`config.mk`:
```
export PLATFORM = asap7
export DESIGN_NAME = sat_counter
export DESIGN_NICKNAME = d
export VERILOG_FILES = /design/src/rtl/count_stream_checker_pkg.sv /design/src/rtl/count_stream_checker_sat_counter.sv
export SDC_FILE = /design/constraint.sdc
export NUM_CORES = 1
export LEC_CHECK = 0
export ABC_AREA = 0
export BUFFER_PORTS_ARGS = -buffer_cell BUFx4_ASAP7_75t_R
export CORE_UTILIZATION = 60
export CORNER = WC
export DETAILED_ROUTE_END_ITERATION = 8
export PLACE_DENSITY = 0.93
export RECOVER_POWER = 25
export SYNTH_ARGS = -nofsm -noshare
export SYNTH_HDL_FRONTEND = slang
export SYNTH_SLANG_ARGS = --single-unit
```
`constraint.sdc`:
```
# times in ps, capacitances in fF
create_clock -name clk -period 860 [get_ports clk]
set_input_delay 172 -clock clk [delete_from_list [all_inputs] [get_ports clk]]
set_output_delay 172 -clock clk [all_outputs]
set_load 1 [all_outputs]
```
`src/rtl/count_stream_checker_pkg.sv`:
```
// Shared types and helpers for the count stream checker: FSM state encoding,
// default widths and a saturating increment.
package count_chk_pkg;

    typedef enum logic [1:0] {
        IDLE = 2'd0,
        ACQ  = 2'd1,
        LOCK = 2'd2
    } state_t;

    localparam int DEF_WIDTH    = 8;
    localparam int DEF_LOCK_LEN = 4;
    localparam int DEF_CNT_W    = 16;
    localparam int DEF_PASS_MIN = 25;

    // Counters up to SAT_W bits share one increment helper.
    localparam int SAT_W = 32;

    function automatic logic [SAT_W-1:0] sat_inc(input logic [SAT_W-1:0] v,
                                                 input logic [SAT_W-1:0] max);
        return (v >= max) ? v : v + SAT_W'(1);
    endfunction

endpackage

```
`src/rtl/count_stream_checker_sat_counter.sv`:
```
// Saturating up-counter with synchronous clear; holds at all-ones.
module sat_counter
    import count_chk_pkg::*;
#(
    parameter int CNT_W = DEF_CNT_W
) (
    input  logic             clk,
    input  logic             rst,
    input  logic             inc,
    input  logic             clr,
    output logic [CNT_W-1:0] value
);

    localparam logic [CNT_W-1:0] MAX = '1;

    always_ff @(posedge clk or posedge rst) begin
        if (rst)
            value <= '0;
        else if (clr)
            value <= '0;
        else if (inc)
            value <= CNT_W'(sat_inc(SAT_W'(value), SAT_W'(MAX)));
    end

endmodule

```
`asap7_excerpts/config.mk`:
```
# Some lines of asap7/config.mk
# A value set with ?= is a default, which the design's own settings replace.
export DONT_USE_CELLS          = *x1p*_ASAP7* *xp*_ASAP7*
export DONT_USE_CELLS          += SDF* ICG*
export IO_PLACER_H             ?= M4
export IO_PLACER_V             ?= M5
export MIN_ROUTING_LAYER       ?= M2
export MIN_CLK_ROUTING_LAYER   ?= M4
export MAX_ROUTING_LAYER       ?= M7
```
`asap7_excerpts/tech.lef`:
```
# Some lines of asap7/lef/asap7_tech_1x_201209.lef
LAYER M1
  TYPE ROUTING ;
  DIRECTION VERTICAL ;
  PITCH 0.036 ;
  WIDTH 0.018 ;
END M1
LAYER M2
  TYPE ROUTING ;
  DIRECTION HORIZONTAL ;
  WIDTH 0.018 ;
  PITCH 0.045 0.036 ;
END M2
LAYER M3
  TYPE ROUTING ;
  DIRECTION VERTICAL ;
  PITCH 0.036 ;
  WIDTH 0.018 ;
END M3
LAYER M4
  TYPE ROUTING ;
  DIRECTION HORIZONTAL ;
  PITCH 0.048 ;
  WIDTH 0.024 ;
END M4
LAYER M5
  TYPE ROUTING ;
  DIRECTION VERTICAL ;
  PITCH 0.048 ;
  WIDTH 0.024 ;
END M5
LAYER M6
  TYPE ROUTING ;
  DIRECTION HORIZONTAL ;
  PITCH 0.064 ;
  WIDTH 0.032 ;
END M6
LAYER M7
  TYPE ROUTING ;
  DIRECTION VERTICAL ;
  PITCH 0.064 ;
  WIDTH 0.032 ;
  TYPE ROUTING ;
  DIRECTION VERTICAL ;
END M7
# Some lines of asap7/lef/asap7sc7p5t_28_R_1x_220121a.lef
SITE asap7sc7p5t
  CLASS CORE ;
  SIZE 0.054 BY 0.270 ;
END asap7sc7p5t
```
`asap7_excerpts/setRC.tcl`:
```
# Some lines of asap7/setRC.tcl
# Resistance in kohm and capacitance in fF, per um of wire. Final timing uses extracted values instead.
set_layer_rc -layer M2 -resistance 4.62311E-02 -capacitance 1.84542E-01
set_layer_rc -layer M3 -resistance 3.63251E-02 -capacitance 1.53955E-01
set_layer_rc -layer M4 -resistance 2.03083E-02 -capacitance 1.89434E-01
set_layer_rc -layer M5 -resistance 1.93005E-02 -capacitance 1.71593E-01
set_layer_rc -layer M6 -resistance 1.18619E-02 -capacitance 1.76146E-01
set_layer_rc -layer M7 -resistance 1.25311E-02 -capacitance 1.47030E-01
set_wire_rc -signal -resistance 3.23151E-02 -capacitance 1.73323E-01
set_wire_rc -clock -resistance 5.13971E-02 -capacitance 1.44549E-01
```
`asap7_excerpts/cells.lib`:
```
/* Excerpt of the cell library that the flow read, with its values unchanged. It holds, for a
   selection of cell families, the type with the most instances after synthesis (run 1). It also
   covers part of the worst setup path after synthesis (run 1). Some of that path's arcs have their
   delay table, with only the index points near the path's slews and loads. Units and nominal
   conditions, the same in each file, are given once. Other cells, attributes and tables are
   omitted. */
/* asap7/lib/NLDM/asap7sc7p5t_INVBUF_RVT_SS_nldm_220122.lib.gz */
library (asap7sc7p5t_INVBUF_RVT_SS_nldm_211120) {
  delay_model : table_lookup;
  capacitive_load_unit (1,ff);
  leakage_power_unit : "1pW";
  time_unit : "1ps";
  voltage_unit : "1V";
  nom_temperature : 100;
  nom_voltage : 0.63;
  operating_conditions (PVT_0P63V_100C) {
    process : 1;
    temperature : 100;
    voltage : 0.63;
  }
  lu_table_template (delay_template_7x7_x1) {
    variable_1 : input_net_transition;
    variable_2 : total_output_net_capacitance;
  }
  cell (BUFx2_ASAP7_75t_R) {
    area : 0.0729;
    leakage_power () {
      value : 1885.9;
    }
    pin (Y) {
      direction : output;
      function : "A";
    }
    pin (A) {
      direction : input;
      capacitance : 0.5065;
      rise_capacitance : 0.5065;
      fall_capacitance : 0.506375;
    }
  }
  cell (BUFx6f_ASAP7_75t_R) {
    area : 0.1458;
    pin (Y) {
      direction : output;
      function : "A";
      timing () {
        related_pin : "A";
        timing_sense : positive_unate;
        timing_type : combinational;
        cell_fall (delay_template_7x7_x1) {
          index_1 ("20, 40, 80, 160");
          index_2 ("5.76, 11.52");
          values ( \
            "32.1925, 37.8381", \
            "39.0962, 44.7122", \
            "49.4843, 55.4354", \
            "63.2342, 69.599" \
          );
        }
      }
    }
    pin (A) {
      direction : input;
      capacitance : 1.11924;
      rise_capacitance : 1.11924;
      fall_capacitance : 1.11802;
    }
  }
  cell (INVx1_ASAP7_75t_R) {
    area : 0.04374;
    leakage_power () {
      value : 707.158;
    }
    pin (Y) {
      direction : output;
      function : "!A";
    }
    pin (A) {
      direction : input;
      capacitance : 0.578766;
      rise_capacitance : 0.578766;
      fall_capacitance : 0.578112;
    }
  }
}
/* asap7/lib/NLDM/asap7sc7p5t_SEQ_RVT_SS_nldm_220123.lib */
library (asap7sc7p5t_SEQ_RVT_SS_nldm_220123) {
  lu_table_template (delay_template_7x7) {
    variable_1 : input_net_transition;
    variable_2 : total_output_net_capacitance;
  }
  cell (DFFASRHQNx1_ASAP7_75t_R) {
    area : 0.37908;
    leakage_power () {
      value : 4004.39;
    }
    pin (QN) {
      direction : output;
      function : "IQN";
      timing () {
        related_pin : "CLK";
        timing_sense : non_unate;
        timing_type : rising_edge;
        cell_fall (delay_template_7x7) {
          index_1 ("5, 10");
          index_2 ("1.44, 2.88, 5.76");
          values ( \
            "89.6984, 103.894, 124.444", \
            "91.5516, 105.75, 126.286" \
          );
        }
      }
    }
    pin (CLK) {
      direction : input;
      capacitance : 0.433982;
      rise_capacitance : 0.433982;
      fall_capacitance : 0.433396;
    }
    pin (D) {
      direction : input;
      capacitance : 0.527811;
      rise_capacitance : 0.527811;
      fall_capacitance : 0.521693;
    }
    pin (RESETN) {
      direction : input;
      capacitance : 0.704025;
      rise_capacitance : 0.704025;
      fall_capacitance : 0.701066;
    }
    pin (SETN) {
      direction : input;
      capacitance : 1.02641;
      rise_capacitance : 1.02641;
      fall_capacitance : 1.0259;
    }
    ff (IQN,IQNN) {
      clear : "!SETN";
      clocked_on : "CLK";
      next_state : "!D";
      preset : "!RESETN";
    }
  }
}
/* asap7/lib/NLDM/asap7sc7p5t_SIMPLE_RVT_SS_nldm_211120.lib.gz */
library (asap7sc7p5t_SIMPLE_RVT_SS_nldm_211120) {
  lu_table_template (delay_template_7x7_x1) {
    variable_1 : input_net_transition;
    variable_2 : total_output_net_capacitance;
  }
  cell (AND3x2_ASAP7_75t_R) {
    area : 0.10206;
    pin (Y) {
      direction : output;
      function : "(A * B * C)";
      timing () {
        related_pin : "B";
        timing_sense : positive_unate;
        timing_type : combinational;
        cell_rise (delay_template_7x7_x1) {
          index_1 ("10, 20, 40");
          index_2 ("1.44, 2.88, 5.76");
          values ( \
            "41.8986, 48.5361, 59.5982", \
            "44.3082, 50.9473, 62.0033", \
            "49.2692, 55.7519, 66.7686" \
          );
        }
      }
    }
    pin (A) {
      direction : input;
      capacitance : 0.548068;
      rise_capacitance : 0.547896;
      fall_capacitance : 0.548068;
    }
    pin (B) {
      direction : input;
      capacitance : 0.509482;
      rise_capacitance : 0.509482;
      fall_capacitance : 0.499963;
    }
    pin (C) {
      direction : input;
      capacitance : 0.542222;
      rise_capacitance : 0.542222;
      fall_capacitance : 0.531635;
    }
  }
  cell (NAND2x2_ASAP7_75t_R) {
    area : 0.1458;
    pin (Y) {
      direction : output;
      function : "(!A) + (!B)";
      timing () {
        related_pin : "A";
        timing_sense : negative_unate;
        timing_type : combinational;
        cell_rise (delay_template_7x7_x1) {
          index_1 ("20, 40, 80");
          index_2 ("1.44, 2.88");
          values ( \
            "20.1572, 24.9434", \
            "26.9107, 32.4294", \
            "36.1558, 43.7543" \
          );
        }
      }
    }
    pin (A) {
      direction : input;
      capacitance : 1.79122;
      rise_capacitance : 1.79122;
      fall_capacitance : 1.73033;
    }
    pin (B) {
      direction : input;
      capacitance : 1.91095;
      rise_capacitance : 1.91095;
      fall_capacitance : 1.90864;
    }
  }
  cell (OR5x2_ASAP7_75t_R) {
    area : 0.13122;
    pin (Y) {
      direction : output;
      function : "(A) + (B) + (C) + (D) + (E)";
      timing () {
        related_pin : "C";
        timing_sense : positive_unate;
        timing_type : combinational;
        cell_fall (delay_template_7x7_x1) {
          index_1 ("40, 80, 160");
          index_2 ("2.88, 5.76");
          values ( \
            "97.707, 110.305", \
            "104.304, 116.846", \
            "115.6, 128.51" \
          );
        }
      }
    }
    pin (A) {
      direction : input;
      capacitance : 0.482378;
      rise_capacitance : 0.482378;
      fall_capacitance : 0.475361;
    }
    pin (B) {
      direction : input;
      capacitance : 0.432073;
      rise_capacitance : 0.428502;
      fall_capacitance : 0.432073;
    }
    pin (C) {
      direction : input;
      capacitance : 0.430421;
      rise_capacitance : 0.424835;
      fall_capacitance : 0.430421;
    }
    pin (D) {
      direction : input;
      capacitance : 0.432765;
      rise_capacitance : 0.425255;
      fall_capacitance : 0.432765;
    }
    pin (E) {
      direction : input;
      capacitance : 0.470521;
      rise_capacitance : 0.460639;
      fall_capacitance : 0.470521;
    }
  }
}
```
Yosys cells after proc, flatten, opt, wreduce, memory -nomap -nowiden
Index checks and enable logic that the tools add are counted.
{"block": "op_classes", "add_sub_neg": 1, "mul": 0, "div_mod_pow": 0, "order_cmp": 1, "n_eq_ne": 1, "shifts": 0, "n_mux": 3, "bitwise": 0, "reduce_logical": 2}
{"cell": "$mux 16", "count": 3}
{"cell": "$add 16x1->16 const B", "count": 1}
{"cell": "$ge 16x16->1 const B", "count": 1}
{"cell": "$ne 2x2->1 const B", "count": 1}
{"cell": "$reduce_and 2->1", "count": 1}
{"cell": "$reduce_bool 2->1", "count": 1}
{"block": "word_totals", "regBits": 16, "latch_bits": 0, "mem_bits_rw": 0, "romBits": 0, "output_inout_bits": 16, "word_cells": 9, "mem_count": 0}

Longest topological paths before layout
Gate-level depths: netlist (run 1).
{"block": "logic_depth", "ltp_word": 4, "mapped_depth": 6, "mapped_depth_nobuf": 4}

Worst setup path after synthesis (run 1)
Ideal clock, no wire load.
{"block": "synth_path", "kind": "reg-to-reg", "start": "register value[2]", "end": "register value[5]", "setup_ps": 35.0, "arrival_ps": 415.2, "required_ps": 825.0, "slack_ps": 409.8, "path_stages_with_launch": 6, "n_path_buf": 1, "path_cell_list": "DFFASRHQNx1 -> OR5x2 -> OR5x2 -> BUFx6f -> NAND2x2 -> AND3x2"}
{"block": "synth_between", "elab_chain_len": 4, "word_cells_on_any_way": 7, "classes_between": "1 x add/sub; 1 x order compare; 1 x eq/ne; 3 x mux; 1 x reduce/logical"}
{"item": "from (decl)", "line": "count_stream_checker_sat_counter.sv:11", "text": "output logic [CNT_W-1:0] value"}
{"item": "from (signal assigned)", "line": "count_stream_checker_sat_counter.sv:22", "text": "value <= CNT_W'(sat_inc(SAT_W'(value), SAT_W'(MAX)));"}
{"item": "$add 16x1->16", "line": "count_stream_checker_pkg.sv:21", "text": "return (v >= max) ? v : v + SAT_W'(1);"}
{"item": "$mux 16", "line": "count_stream_checker_pkg.sv:21"}
{"item": "$mux 16", "line": "count_stream_checker_sat_counter.sv:21", "text": "else if (inc)"}
{"item": "$mux 16", "line": "count_stream_checker_sat_counter.sv:19", "text": "else if (clr)"}
Parallel ways exist; a longest one is shown, timed or not. The select of a mux whose other input is x is not followed.
A chain may end at the register's enable or synchronous reset.

Worst setup path in the final report (run 1)
{"block": "layout_path", "start": "register value[1]", "end": "register value[5]"}
Same word-level chain as after synthesis.

Use of the excerpt's cells after synthesis (run 1)
{"cell_type": "INVx1", "count": 20, "area_um2": 0.875}
{"cell_type": "DFFASRHQNx1", "count": 16, "area_um2": 6.065}
{"cell_type": "BUFx2", "count": 8, "area_um2": 0.583}
{"cell_type": "AND3x2", "count": 4, "area_um2": 0.408}
{"cell_type": "BUFx6f", "count": 2, "area_um2": 0.292}
{"cell_type": "OR5x2", "count": 2, "area_um2": 0.262}
{"cell_type": "NAND2x2", "count": 1, "area_um2": 0.146}
{"cell_type": "other types (22)", "count": 64, "area_um2": 6.692}
{"cell_type": "all cells", "count": 117, "area_um2": 15.324}

Cell delays on the worst setup path before layout (run 1)
Ideal clock, no wire load.
{"block": "synth_launch", "kind": "reg-to-reg", "launch_clk_at_ps": 0.0}
{"cell_type": "DFFASRHQNx1", "pins": "CLK->QN", "edge_in_out": "rise->fall", "input_slew_ps": 0.0, "output_load_fF": 2.94, "arc_delay_ps": 102.4, "t_out_ps": 102.4}
{"cell_type": "OR5x2", "pins": "C->Y", "edge_in_out": "fall->fall", "input_slew_ps": 60.6, "output_load_fF": 3.10, "arc_delay_ps": 102.1, "t_out_ps": 204.5}
{"cell_type": "OR5x2", "pins": "E->Y", "edge_in_out": "fall->fall", "input_slew_ps": 42.6, "output_load_fF": 4.09, "arc_delay_ps": 106.7, "t_out_ps": 311.2}
{"cell_type": "BUFx6f", "pins": "A->Y", "edge_in_out": "fall->fall", "input_slew_ps": 47.8, "output_load_fF": 8.26, "arc_delay_ps": 43.6, "t_out_ps": 354.8}
{"cell_type": "NAND2x2", "pins": "A->Y", "edge_in_out": "fall->rise", "input_slew_ps": 22.0, "output_load_fF": 1.02, "arc_delay_ps": 19.4, "t_out_ps": 374.2}
{"cell_type": "AND3x2", "pins": "B->Y", "edge_in_out": "rise->rise", "input_slew_ps": 23.7, "output_load_fF": 0.53, "arc_delay_ps": 41.0, "t_out_ps": 415.2}
{"block": "synth_path_end", "arrival_ps": 415.2, "required_ps": 825.0, "slack_ps": 409.8}

==> results.txt, run 1 <==
crit path cell chain: OR5x2 -> OR5x2 -> NAND2x2 -> AND3x2
cts repair resizes: 0
Adder-Cell Fraction of Synth Area: 0%
max reg flops: 16
Die Width: 7.053 um
first-pass GRT wire length: 462 um
CP dominant cell by count: OR5x2
critical path class: register to register
Yosys cell types: 29
Clock Pin Slew Worst Setup and Hold Paths: 42 ps
CTS Buf Count: 3
Final Critical Period: 478.4 ps
hold path start: value[15]
CTS tree: done
Data arrival, critical path: 515 ps
Detail Route Antenna Nets: 0
Cell Rows: 18
area of the core: 24.41 um2
CP Launch Type: register
via count of the first global-routing pass: 1101
setup TNS: 0 ps
CP Max Fanout: 15
worst hold path type: register to register
most common cell in the netlist: INVx1
Critical Path RT: 897 ps
Routed M2 length: 92 um
1st-pass router iterations: 3
max_cap viols: 0
slowest CP cell: OR5x2
NetSw: 0.000007300 W
Worst path top cell family by delay: simple AND/OR/NAND/NOR gates
sw frac: 30.41%
post-synthesis cell area: 15.32 um2
DR WL/cell: 1.506 um
slew margin rel.: 35.32%
Hold Path Stages: 1
share of layout cells above drive strength 1: 30.56%
R2R depth: 4
Top Registers: value (16)
Layout area overhead: 20.07%
max incr delay on CP: 137 ps
Tcrit/Tclk final: 55.63%
Final Max Tran Viols: 0
fmax: 2090 MHz
total wire length: 271 um
CTS max path bufs: 2
largest net degree at the start of global routing: 17
antenna cells: 0
CTS Sinks: 16
XOR/XNOR Fraction of Synth Area: 0%
main combinational cell family by area after synthesis: simple AND/OR/NAND/NOR gates
RR Endpoint: value[5]
DP Worst Slack: 384.8 ps
CP bufs+invs: 0
Die Ht: 7.053 um
Post-Synthesis Cells: 117
number of port buffers: 19
sequential fraction of the synthesis area: 39.58%
nets: 149
area of the multi-input gates: 7.377 um2
detailed placer's ending HPWL: 210.4 um
Tot Pwr: 0.00002401 W
VDD IR max: 676.5 uV
GRT overflow: 0
status: finished, final reports clean
# Post-CTS Setup Buffers: 0
Skew-Pair Late Insertion Delay: 64 ps
hold slack final: 93.47 ps
flop2flop setup slack: 382 ps
Top reg by flops: value
Worst Skew: 4.927 ps
Root Buffer: BUFx2
Leak: 218.7 nW
die area: 49.74 um2
area leader, netlist: DFFASRHQNx1
final hold vios: 0
M4 routed WL: 26 um
H-tree depth: 1
number of synthesized register bits: 16
fillcell total: 112
design internal power: 0.00001649 W
register area: 6.065 um2
ys flop type: DFFASRHQNx1
clock network fraction of design power: 45.9%
sequential power share: 41.7%
M3 wire length: 142 um
Crit. End Element: register
Simple-Gate Fraction of Synth Area: 31.40%
drt via density: 6.194
Synth top area share: 39.58%
Gate power share: 12.5%
synth cell count leaders: INVx1, DFFASRHQNx1, BUFx2
global-route usage over all layers: 7.052%
asr flop ratio synth: 100.0%
DRC: 0
initial core utilization: 62.79%
worst r2r src: value[1]
worst setup margin: 381.6 ps
Avg Inst Size Synth: 0.1310 um2
PwrDens: 1305 nW/um2
WHS Endpoint: value[15]
Synth area leaders: DFFASRHQNx1, INVx1, NOR3x1
1st-iter DRT viols: 27
Setup Viol. Count Final: 0
Synth Warn #: 1
CTS Hold Bufs: 0
Vias: 1115
Worst Max-Slew Pin Slew: 207.0 ps
post-synthesis compound-gate area fraction: 16.75%
RSZ-0062 raised after global routing: false
gpl congestion: 0.5183
I/O Pins: 20
-- logic make-up (layout without fill, tap and decap cells) --
kind of cell           Yosys count  in the layout
and+or+nand+nor                 47             47
buffers and inverters           31             43
DFF                             16             16
AOI/OAI and AO/OA               22             22
other                            1             16
-- worst max-delay path by stage --
stage                         from        end  cells past startpoint
after CTS                 value[2]   value[5]                      4
after global routing      value[2]   value[5]                      4
final                     value[1]   value[5]                      4
after detailed placement       inc  value[14]                      5
after floorplan           value[2]   value[5]                      5
after global placement         inc  value[14]                      5
-- metal layers --
metal,track usage [%],vias to the layer above,part of all wire [%]
M7,0,-,0
M6,0,0,0
M5,2.560,0,3.7
M4,2.671,13,9.6
M3,15.24,61,52
M2,13.91,611,34
M1,-,430,-
-- layout by cell type, fill, tap and decap left out, types with 2 or more instances in the layout --
cell type / Yosys / routed
OR5x1: 2 / 2
AOI21x1: 5 / 5
TIEHIx1: 1 / 16
BUFx2: 8 / 3
OA211x2: 4 / 4
AND2x2: 4 / 4
AND3x2: 4 / 4
NAND2x1: 7 / 7
OR2x2: 2 / 2
BUFx4: 0 / 19
AO21x1: 7 / 7
NOR3x1: 4 / 4
INVx1: 20 / 20
AND3x1: 2 / 2
NOR2x1: 7 / 7
DFFASRHQNx1: 16 / 16
OR4x1: 6 / 6
OR3x1: 4 / 4
OR5x2: 2 / 2
-- power by group through the flow --
stage / Sequential (W) / Clock [W] / Combinational, W
after detailed placement: 0.0000103 / 0 / 0.00000296
final: 0.0000100 / 0.0000110 / 0.00000299
after floorplan: 0.0000103 / 0 / 0.00000221
after CTS: 0.00000999 / 0.0000113 / 0.00000297
after global routing: 0.0000100 / 0.0000120 / 0.00000316
after global placement: 0.0000103 / 0 / 0.00000291
-- stage by stage --
stage                     instance area, um2  utilization, %  cells
after floorplan                        15.98               -    132
after global placement                 18.01           73.78    176
after detailed placement               18.01           73.78    176
after CTS                              18.40           75.39    180
after global routing                   18.40           75.39    180
final                                  18.40           75.39    180
-- area by class of cell --
cell class,instances,share of cell area (%)
inverter,20,4.754
multi-input combinational,69,40.10
tie,16,3.803
sequential,16,32.96
clock buffer,4,2.139
timing repair buffer,19,10.54
tap,36,5.705
Note: power is estimated with default switching activity, not from simulation.
==> inputs of run 2 (changes only) <==
ABC_AREA = 1   (was 0)
CORE_ASPECT_RATIO = 0.6   (was unset)
CORE_UTILIZATION = 58   (was 60)
PLACE_DENSITY = 0.9   (was 0.93)
clock period = 500 ps   (was 860 ps; I/O delays follow)
==> run 2 against run 1 <==
Total power up 130%. Worst setup slack worse by 340 ps. Global-route usage grew 1.2 points. Cell count is 23% higher. Die area rose by 23%. Sequential power rose by 120%. Clock skew increased by 2.0 ps. Critical endpoint is now value[7]. Largest cell class unchanged.
==> results.txt, run 2 <==
Top Registers: value (16)
CTS Sinks: 16 (unchanged)
max reg flops: 16 (unchanged)
status: finished, final reports clean
Vias: 1393 (+25%)
total wire length: 382 um (+41%)
CTS Hold Bufs: 0 (unchanged)
Routed M2 length: 152 um (+65%)
number of synthesized register bits: 16 (unchanged)
GRT overflow: 0 (unchanged)
die area: 61.08 um2 (+23%)
gpl congestion: 0.5092 (-1.8%)
Setup Viol. Count Final: 0 (unchanged)
DR WL/cell: 1.729 um (+15%)
CTS Buf Count: 3 (unchanged)
most common cell in the netlist: NAND2x1
CP Launch Type: register
area of the core: 31.96 um2 (+31%)
Synth Warn #: 1 (unchanged)
crit path cell chain: NOR2x1 -> NAND2x2 -> NOR2x2 -> NAND2x2 -> AOI21x1 -> BUFx3 -> OA21x2
global-route usage over all layers: 8.212% (+1.2 points)
Layout area overhead: 20.18% (about the same)
Avg Inst Size Synth: 0.1295 um2 (-1.2%)
main combinational cell family by area after synthesis: simple AND/OR/NAND/NOR gates
Skew-Pair Late Insertion Delay: 68 ps (+5 ps)
1st-pass router iterations: 4 (+1)
slew margin rel.: 33.20% (-2.1 points)
antenna cells: 0 (unchanged)
sw frac: 35.61% (+5.2 points)
leading cell type in the layout, fill and taps excluded: NAND2x1
Worst path top cell family by delay: simple AND/OR/NAND/NOR gates
worst setup margin: 43.43 ps (-338.2 ps)
via count of the first global-routing pass: 1293 (+17%)
cts repair resizes: 0 (unchanged)
most frequent cells in the layout: NAND2x1, INVx1, BUFx4, NOR2x1
Top reg by flops: value
# Post-CTS Setup Buffers: 0 (unchanged)
register area: 6.065 um2 (unchanged)
final hold vios: 0 (unchanged)
Final Max Tran Viols: 0 (unchanged)
CTS max path bufs: 2 (unchanged)
Gate power share: 24.1% (+12 points)
1st-iter DRT viols: 20 (-26%)
design internal power: 0.00003510 W (+110%)
Die Ht: 6.467 um (-8.3%)
Detail Route Antenna Nets: 0 (unchanged)
setup TNS: 0 ps (unchanged)
M3 wire length: 173 um (+22%)
max incr delay on CP: 122 ps (-15 ps)
share of layout cells above drive strength 1: 28.04% (-2.5 points)
CTS tree: done
fmax: 2190 MHz (+4.8%)
Synth area leaders: DFFASRHQNx1, NAND2x1, AOI21x1
PwrDens: 2369 nW/um2 (+82%)
Adder-Cell Fraction of Synth Area: 0% (unchanged)
largest net degree at the start of global routing: 17 (unchanged)
post-synthesis compound-gate area fraction: 16.70% (-0.041 points)
XOR/XNOR Fraction of Synth Area: 4.157% (+4.2 points)
Post-Synthesis Cells: 149 (+27%)
post-synthesis cell area: 19.29 um2 (+26%)
drt via density: 6.303 (+1.8%)
DP Worst Slack: 48.80 ps (-336.0 ps)
sequential fraction of the synthesis area: 31.44% (-8.1 points)
Die Width: 9.445 um (+34%)
Data arrival, critical path: 504 ps (-12 ps)
area leader, netlist: DFFASRHQNx1
slowest CP cell: DFFASRHQNx1
initial core utilization: 60.36% (-2.4 points)
Clock Pin Slew Worst Setup and Hold Paths: 47 ps (+5 ps)
Crit. End Element: register
max_cap viols: 0 (unchanged)
detailed placer's ending HPWL: 312.3 um (+48%)
NetSw: 0.00001956 W (+170%)
Tcrit/Tclk final: 91.31% (+36 points)
Final Critical Period: 456.6 ps (-21.82 ps)
Cell Rows: 16 (-2)
fillcell total: 169 (+51%)
critical path class: register to register
Yosys cell types: 19 (-34%)
Worst Skew: 6.908 ps (+1.981 ps)
sequential power share: 39.6% (-2.1 points)
CP Max Fanout: 11 (-4)
M4 routed WL: 47 um (+81%)
first-pass GRT wire length: 622 um (+35%)
DRC: 0 (unchanged)
Critical Path RT: 547 ps (-350 ps)
asr flop ratio synth: 100.0% (unchanged)
ys flop type: DFFASRHQNx1
Worst Max-Slew Pin Slew: 213.7 ps (+6.768 ps)
number of port buffers: 19 (unchanged)
I/O Pins: 20 (unchanged)
Synth top area share: 31.44% (-8.1 points)
nets: 194 (+30%)
VDD IR max: 811.3 uV (+20%)
RSZ-0062 raised after global routing: false
Simple-Gate Fraction of Synth Area: 39.91% (+8.5 points)
area of the multi-input gates: 11.72 um2 (+59%)
Top Layer Used: M5
CP bufs+invs: 1 (+1)
Root Buffer: BUFx2
clock network fraction of design power: 36.3% (-9.6 points)
synth cell count leaders: NAND2x1, INVx1, NOR2x1, DFFASRHQNx1, AOI21x1
worst hold path type: primary input to register
H-tree depth: 1 (unchanged)
CP dominant cell by count: NAND2x2
Leak: 260.0 nW (+19%)
run 2: cell types whose count changed after synthesis, sizes merged, moves of 7 or more:
cell   delta
AOI21    +10
OR4       -7
BUF       -9
NOR2     +14
NAND2    +22
NAND3    +10
OAI21    +10
run 2: through the flow:
step                total power [W]  utilization (%)  hold slack (ps)  cells  instance area (um2)
floorplan                0.00003181                -            86.53    164                19.95
global placement         0.00003526            71.30            92.34    217                22.79
detailed placement       0.00003552            71.30            93.93    217                22.79
CTS                      0.00005510            72.54            68.93    221                23.18
global route             0.00005676            72.54            67.89    221                23.18
finish                   0.00005492            72.54            67.27    221                23.18
run 2: layout make-up:
class / instances / area share [%]
Timing Repair Buffer: 23 / 9.686
Sequential cell: 16 / 26.16
Inverter: 24 / 4.843
Multi-Input combinational cell: 106 / 50.57
Clock buffer: 4 / 1.698
Tap cell: 32 / 4.025
Tie cell: 16 / 3.019
run 2: cell families (layout without fill, tap and decap cells):
logic type	count (synthesis)	after routing
XOR/XNOR	5	5
AND/OR/NAND/NOR	73	73
other	1	16
flip-flops	16	16
AO/OA/AOI/OAI	28	28
buffers and inverters	26	51
run 2: power groups by stage:
stage	Sequential [W]	Clock, W	Combinational (W)
CTS	0.0000217	0.0000201	0.0000132
global placement	0.0000223	0	0.0000130
finish	0.0000217	0.0000199	0.0000133
global route	0.0000219	0.0000210	0.0000138
floorplan	0.0000221	0	0.00000969
detailed placement	0.0000223	0	0.0000132
run 2: metal layers:
layer / up-vias / track usage, %
M1: 528 / -
M2: 742 / 19.75
M3: 107 / 15.44
M4: 16 / 3.091
M5: 0 / 1.945
M6: 0 / 0
M7: - / 0
run 2: final timing paths:
| path | start | to | slack [ps] | depth (start not counted) |
|---|---|---|---|---|
| max in group asynchronous | rst | value[13] | 362 | 2 |
| worst min-delay path | clr | value[6] | 67 | 2 |
| min in group asynchronous | rst | value[7] | 91 | 2 |
| worst max-delay path | value[3] | value[7] | 43 | 7 |
| worst max register to register | value[3] | value[7] | 43 | 7 |
| worst min register to register | value[2] | value[2] | 92 | 1 |
==> inputs of run 3 (changes only) <==
BUFFER_PORTS_ARGS = unset   (was -buffer_cell BUFx4_ASAP7_75t_R)
CORE_UTILIZATION = 63   (was 58)
DONT_BUFFER_PORTS = 1   (was unset)
GPL_TIMING_DRIVEN = 0   (was unset)
PLACE_DENSITY = 0.89   (was 0.9)
clock period = 590 ps   (was 500 ps; I/O delays follow)
==> run 3 against run 2 <==
Register-to-register slack better by 110 ps. Highest routed layer unchanged. Die area shrank 5.9%. Critical endpoint is now value[14]. First-iteration DRC count decreased by 40%. Largest cell class unchanged. Sequential share of layout area increased by 2.4 points. Cell count is 10% lower. Final area shrank 8.5%. Clock-buffer cell count is the same. Global-route usage down 0.43 points. Routed wire length fell by 8.1%. Combinational power decreased by 31%.
==> results.txt, run 3 (synthesis gave the netlist of run 2 again) <==
status: finished, final reports clean
CTS Buf Count: 3 (unchanged)
first-pass GRT wire length: 576 um (-7.4%)
M2 Use GR: 17.70% (-2.1 points)
Top reg by flops: value
Worst path top cell family by delay: simple AND/OR/NAND/NOR gates
Detail Route Antenna Nets: 0 (unchanged)
Tot Pwr: 0.00004472 W (-19%)
Clock Pin Slew Worst Setup and Hold Paths: 47 ps (about the same)
PwrDens: 2108 nW/um2 (-11%)
CP dominant cell by count: NOR2x2
max reg flops: 16 (unchanged)
Data arrival, critical path: 479 ps (-25 ps)
total wire length: 351 um (-8.1%)
design internal power: 0.00002819 W (-20%)
NetSw: 0.00001633 W (-17%)
CP Launch Type: register
global routing's busiest layer: M2
cts repair resizes: 0 (unchanged)
Top Registers: value (16)
GRT overflow: 0 (unchanged)
fillcell total: 156 (-7.7%)
clock network fraction of design power: 38.2% (+1.9 points)
worst hold path type: primary input to register
most frequent cells in the layout: NAND2x1, INVx1, NOR2x1, DFFASRHQNx1, TIEHIx1
detailed placer's ending HPWL: 280.1 um (-10%)
# Post-CTS Setup Buffers: 0 (unchanged)
Vias: 1334 (-4.2%)
initial core utilization: 67.33% (+7.0 points)
Die Ht: 6.286 um (-2.8%)
CP bufs+invs: 1 (unchanged)
RSZ-0062 raised after global routing: false
Die Width: 9.143 um (-3.2%)
dpl cells: 194 (-11%)
CP Max Fanout: 10 (-1)
hold slack final: 54.61 ps (-12.66 ps)
max incr delay on CP: 138 ps (+15 ps)
worst r2r src: value[5]
Worst Max-Slew Pin Slew: 216.9 ps (+3.129 ps)
number of port buffers: 0 (-19)
via count of the first global-routing pass: 1206 (-6.7%)
crit path cell chain: NOR2x2 -> NAND2x1 -> NOR2x2 -> NAND2x2 -> AOI21x1 -> BUFx12f -> OAI21x1
antenna cells: 0 (unchanged)
Leak: 201.9 nW (-22%)
Final Cell Area: 21.21 um2 (-8.5%)
Tcrit/Tclk final: 74.37% (-17 points)
global-route usage over all layers: 7.780% (-0.43 points)
DRC: 0 (unchanged)
VDD IR max: 768.0 uV (-5.3%)
Gate power share: 20.5% (-3.6 points)
M3 Usage GRT: 14.75% (-0.69 points)
nets: 173 (-11%)
largest net degree at the start of global routing: 17 (unchanged)
gpl congestion: 0.5242 (+2.9%)
Setup Viol. Count Final: 0 (unchanged)
leading cell type in the layout, fill and taps excluded: NAND2x1
Final Max Tran Viols: 0 (unchanged)
Cell Rows: 15 (-1)
critical path class: register to register
hold path start: clr
1st-pass router iterations: 3 (-1)
fmax: 2279 MHz (+4.1%)
M4 Usage GRT: 4.017% (+0.93 points)
CTS Sinks: 16 (unchanged)
slowest CP cell: DFFASRHQNx1
I/O Pins: 20 (unchanged)
Skew-Pair Late Insertion Delay: 69 ps (about the same)
sequential power share: 41.3% (+1.7 points)
crit path launch: value[5]
Final Critical Period: 438.8 ps (-17.79 ps)
CTS Hold Bufs: 0 (unchanged)
Crit. End Element: register
1st-iter DRT viols: 12 (-40%)
die area: 57.47 um2 (-5.9%)
H-tree depth: 1 (unchanged)
Critical Path RT: 631 ps (+83 ps)
CTS tree: done
slew margin rel.: 32.23% (-0.98 points)
sw frac: 36.51% (+0.90 points)
final hold vios: 0 (unchanged)
Root Buffer: BUFx2
share of layout cells above drive strength 1: 19.05% (-9.0 points)
setup TNS: 0 ps (unchanged)
Layout area overhead: 9.979%
DR WL/cell: 1.773 um (+2.6%)
max_cap viols: 0 (unchanged)
CTS max path bufs: 2 (unchanged)
area of the core: 28.65 um2 (-10%)
placed cell area: 20.82 um2 (-8.6%)
Worst Skew: 6.411 ps (-0.4974 ps)
Cell Count, Final, Fillers Out: 198 (-10%)
drt via density: 6.737 (+6.9%)
==> run 3: layer usage <==
| metal | routed length, um | up-vias |
|---|---|---|
| M5 | 10 | 0 |
| M4 | 48 | 17 |
| M1 | - | 486 |
| M6 | 0 | 0 |
| M7 | 0 | - |
| M2 | 131 | 736 |
| M3 | 160 | 95 |
==> run 3: stage by stage <==
step	utilization, %	setup slack (ps)
6_report	74.05	151.2
5_1_grt	74.05	134.2
4_1_cts	74.05	152.5
3_5_place_dp	72.67	158.5
3_3_place_gp	72.67	166.8
2_1_floorplan	-	189.7
==> run 3: worst paths after layout <==
check	end	slack [ps]	cells past startpoint
setup / recovery	value[14]	151	7
hold / removal	value[3]	55	2
setup reg to reg	value[14]	151	7
hold reg to reg	value[2]	91	1
max in group asynchronous	value[15]	473	1
min in group asynchronous	value[5]	69	1
==> run 3: final cells by class <==
type,count,area (um2),area share [%]
well taps,30,0.8748,4.124
multi-input cells,106,11.72,55.26
flip-flops and latches,16,6.065,28.59
clock buffers,4,0.3937,1.856
tie cells,16,0.6998,3.299
plain buffers,2,0.3353,1.581
inverters,24,1.123,5.292
==> run 3: power groups by stage <==
stage / registers (W) / logic, W / clock network (W)
finish: 0.0000184 / 0.00000918 / 0.0000171
detailed placement: 0.0000189 / 0.00000911 / 0
global route: 0.0000185 / 0.00000966 / 0.0000177
floorplan: 0.0000187 / 0.00000824 / 0
global placement: 0.0000189 / 0.00000897 / 0
CTS: 0.0000184 / 0.00000916 / 0.0000171
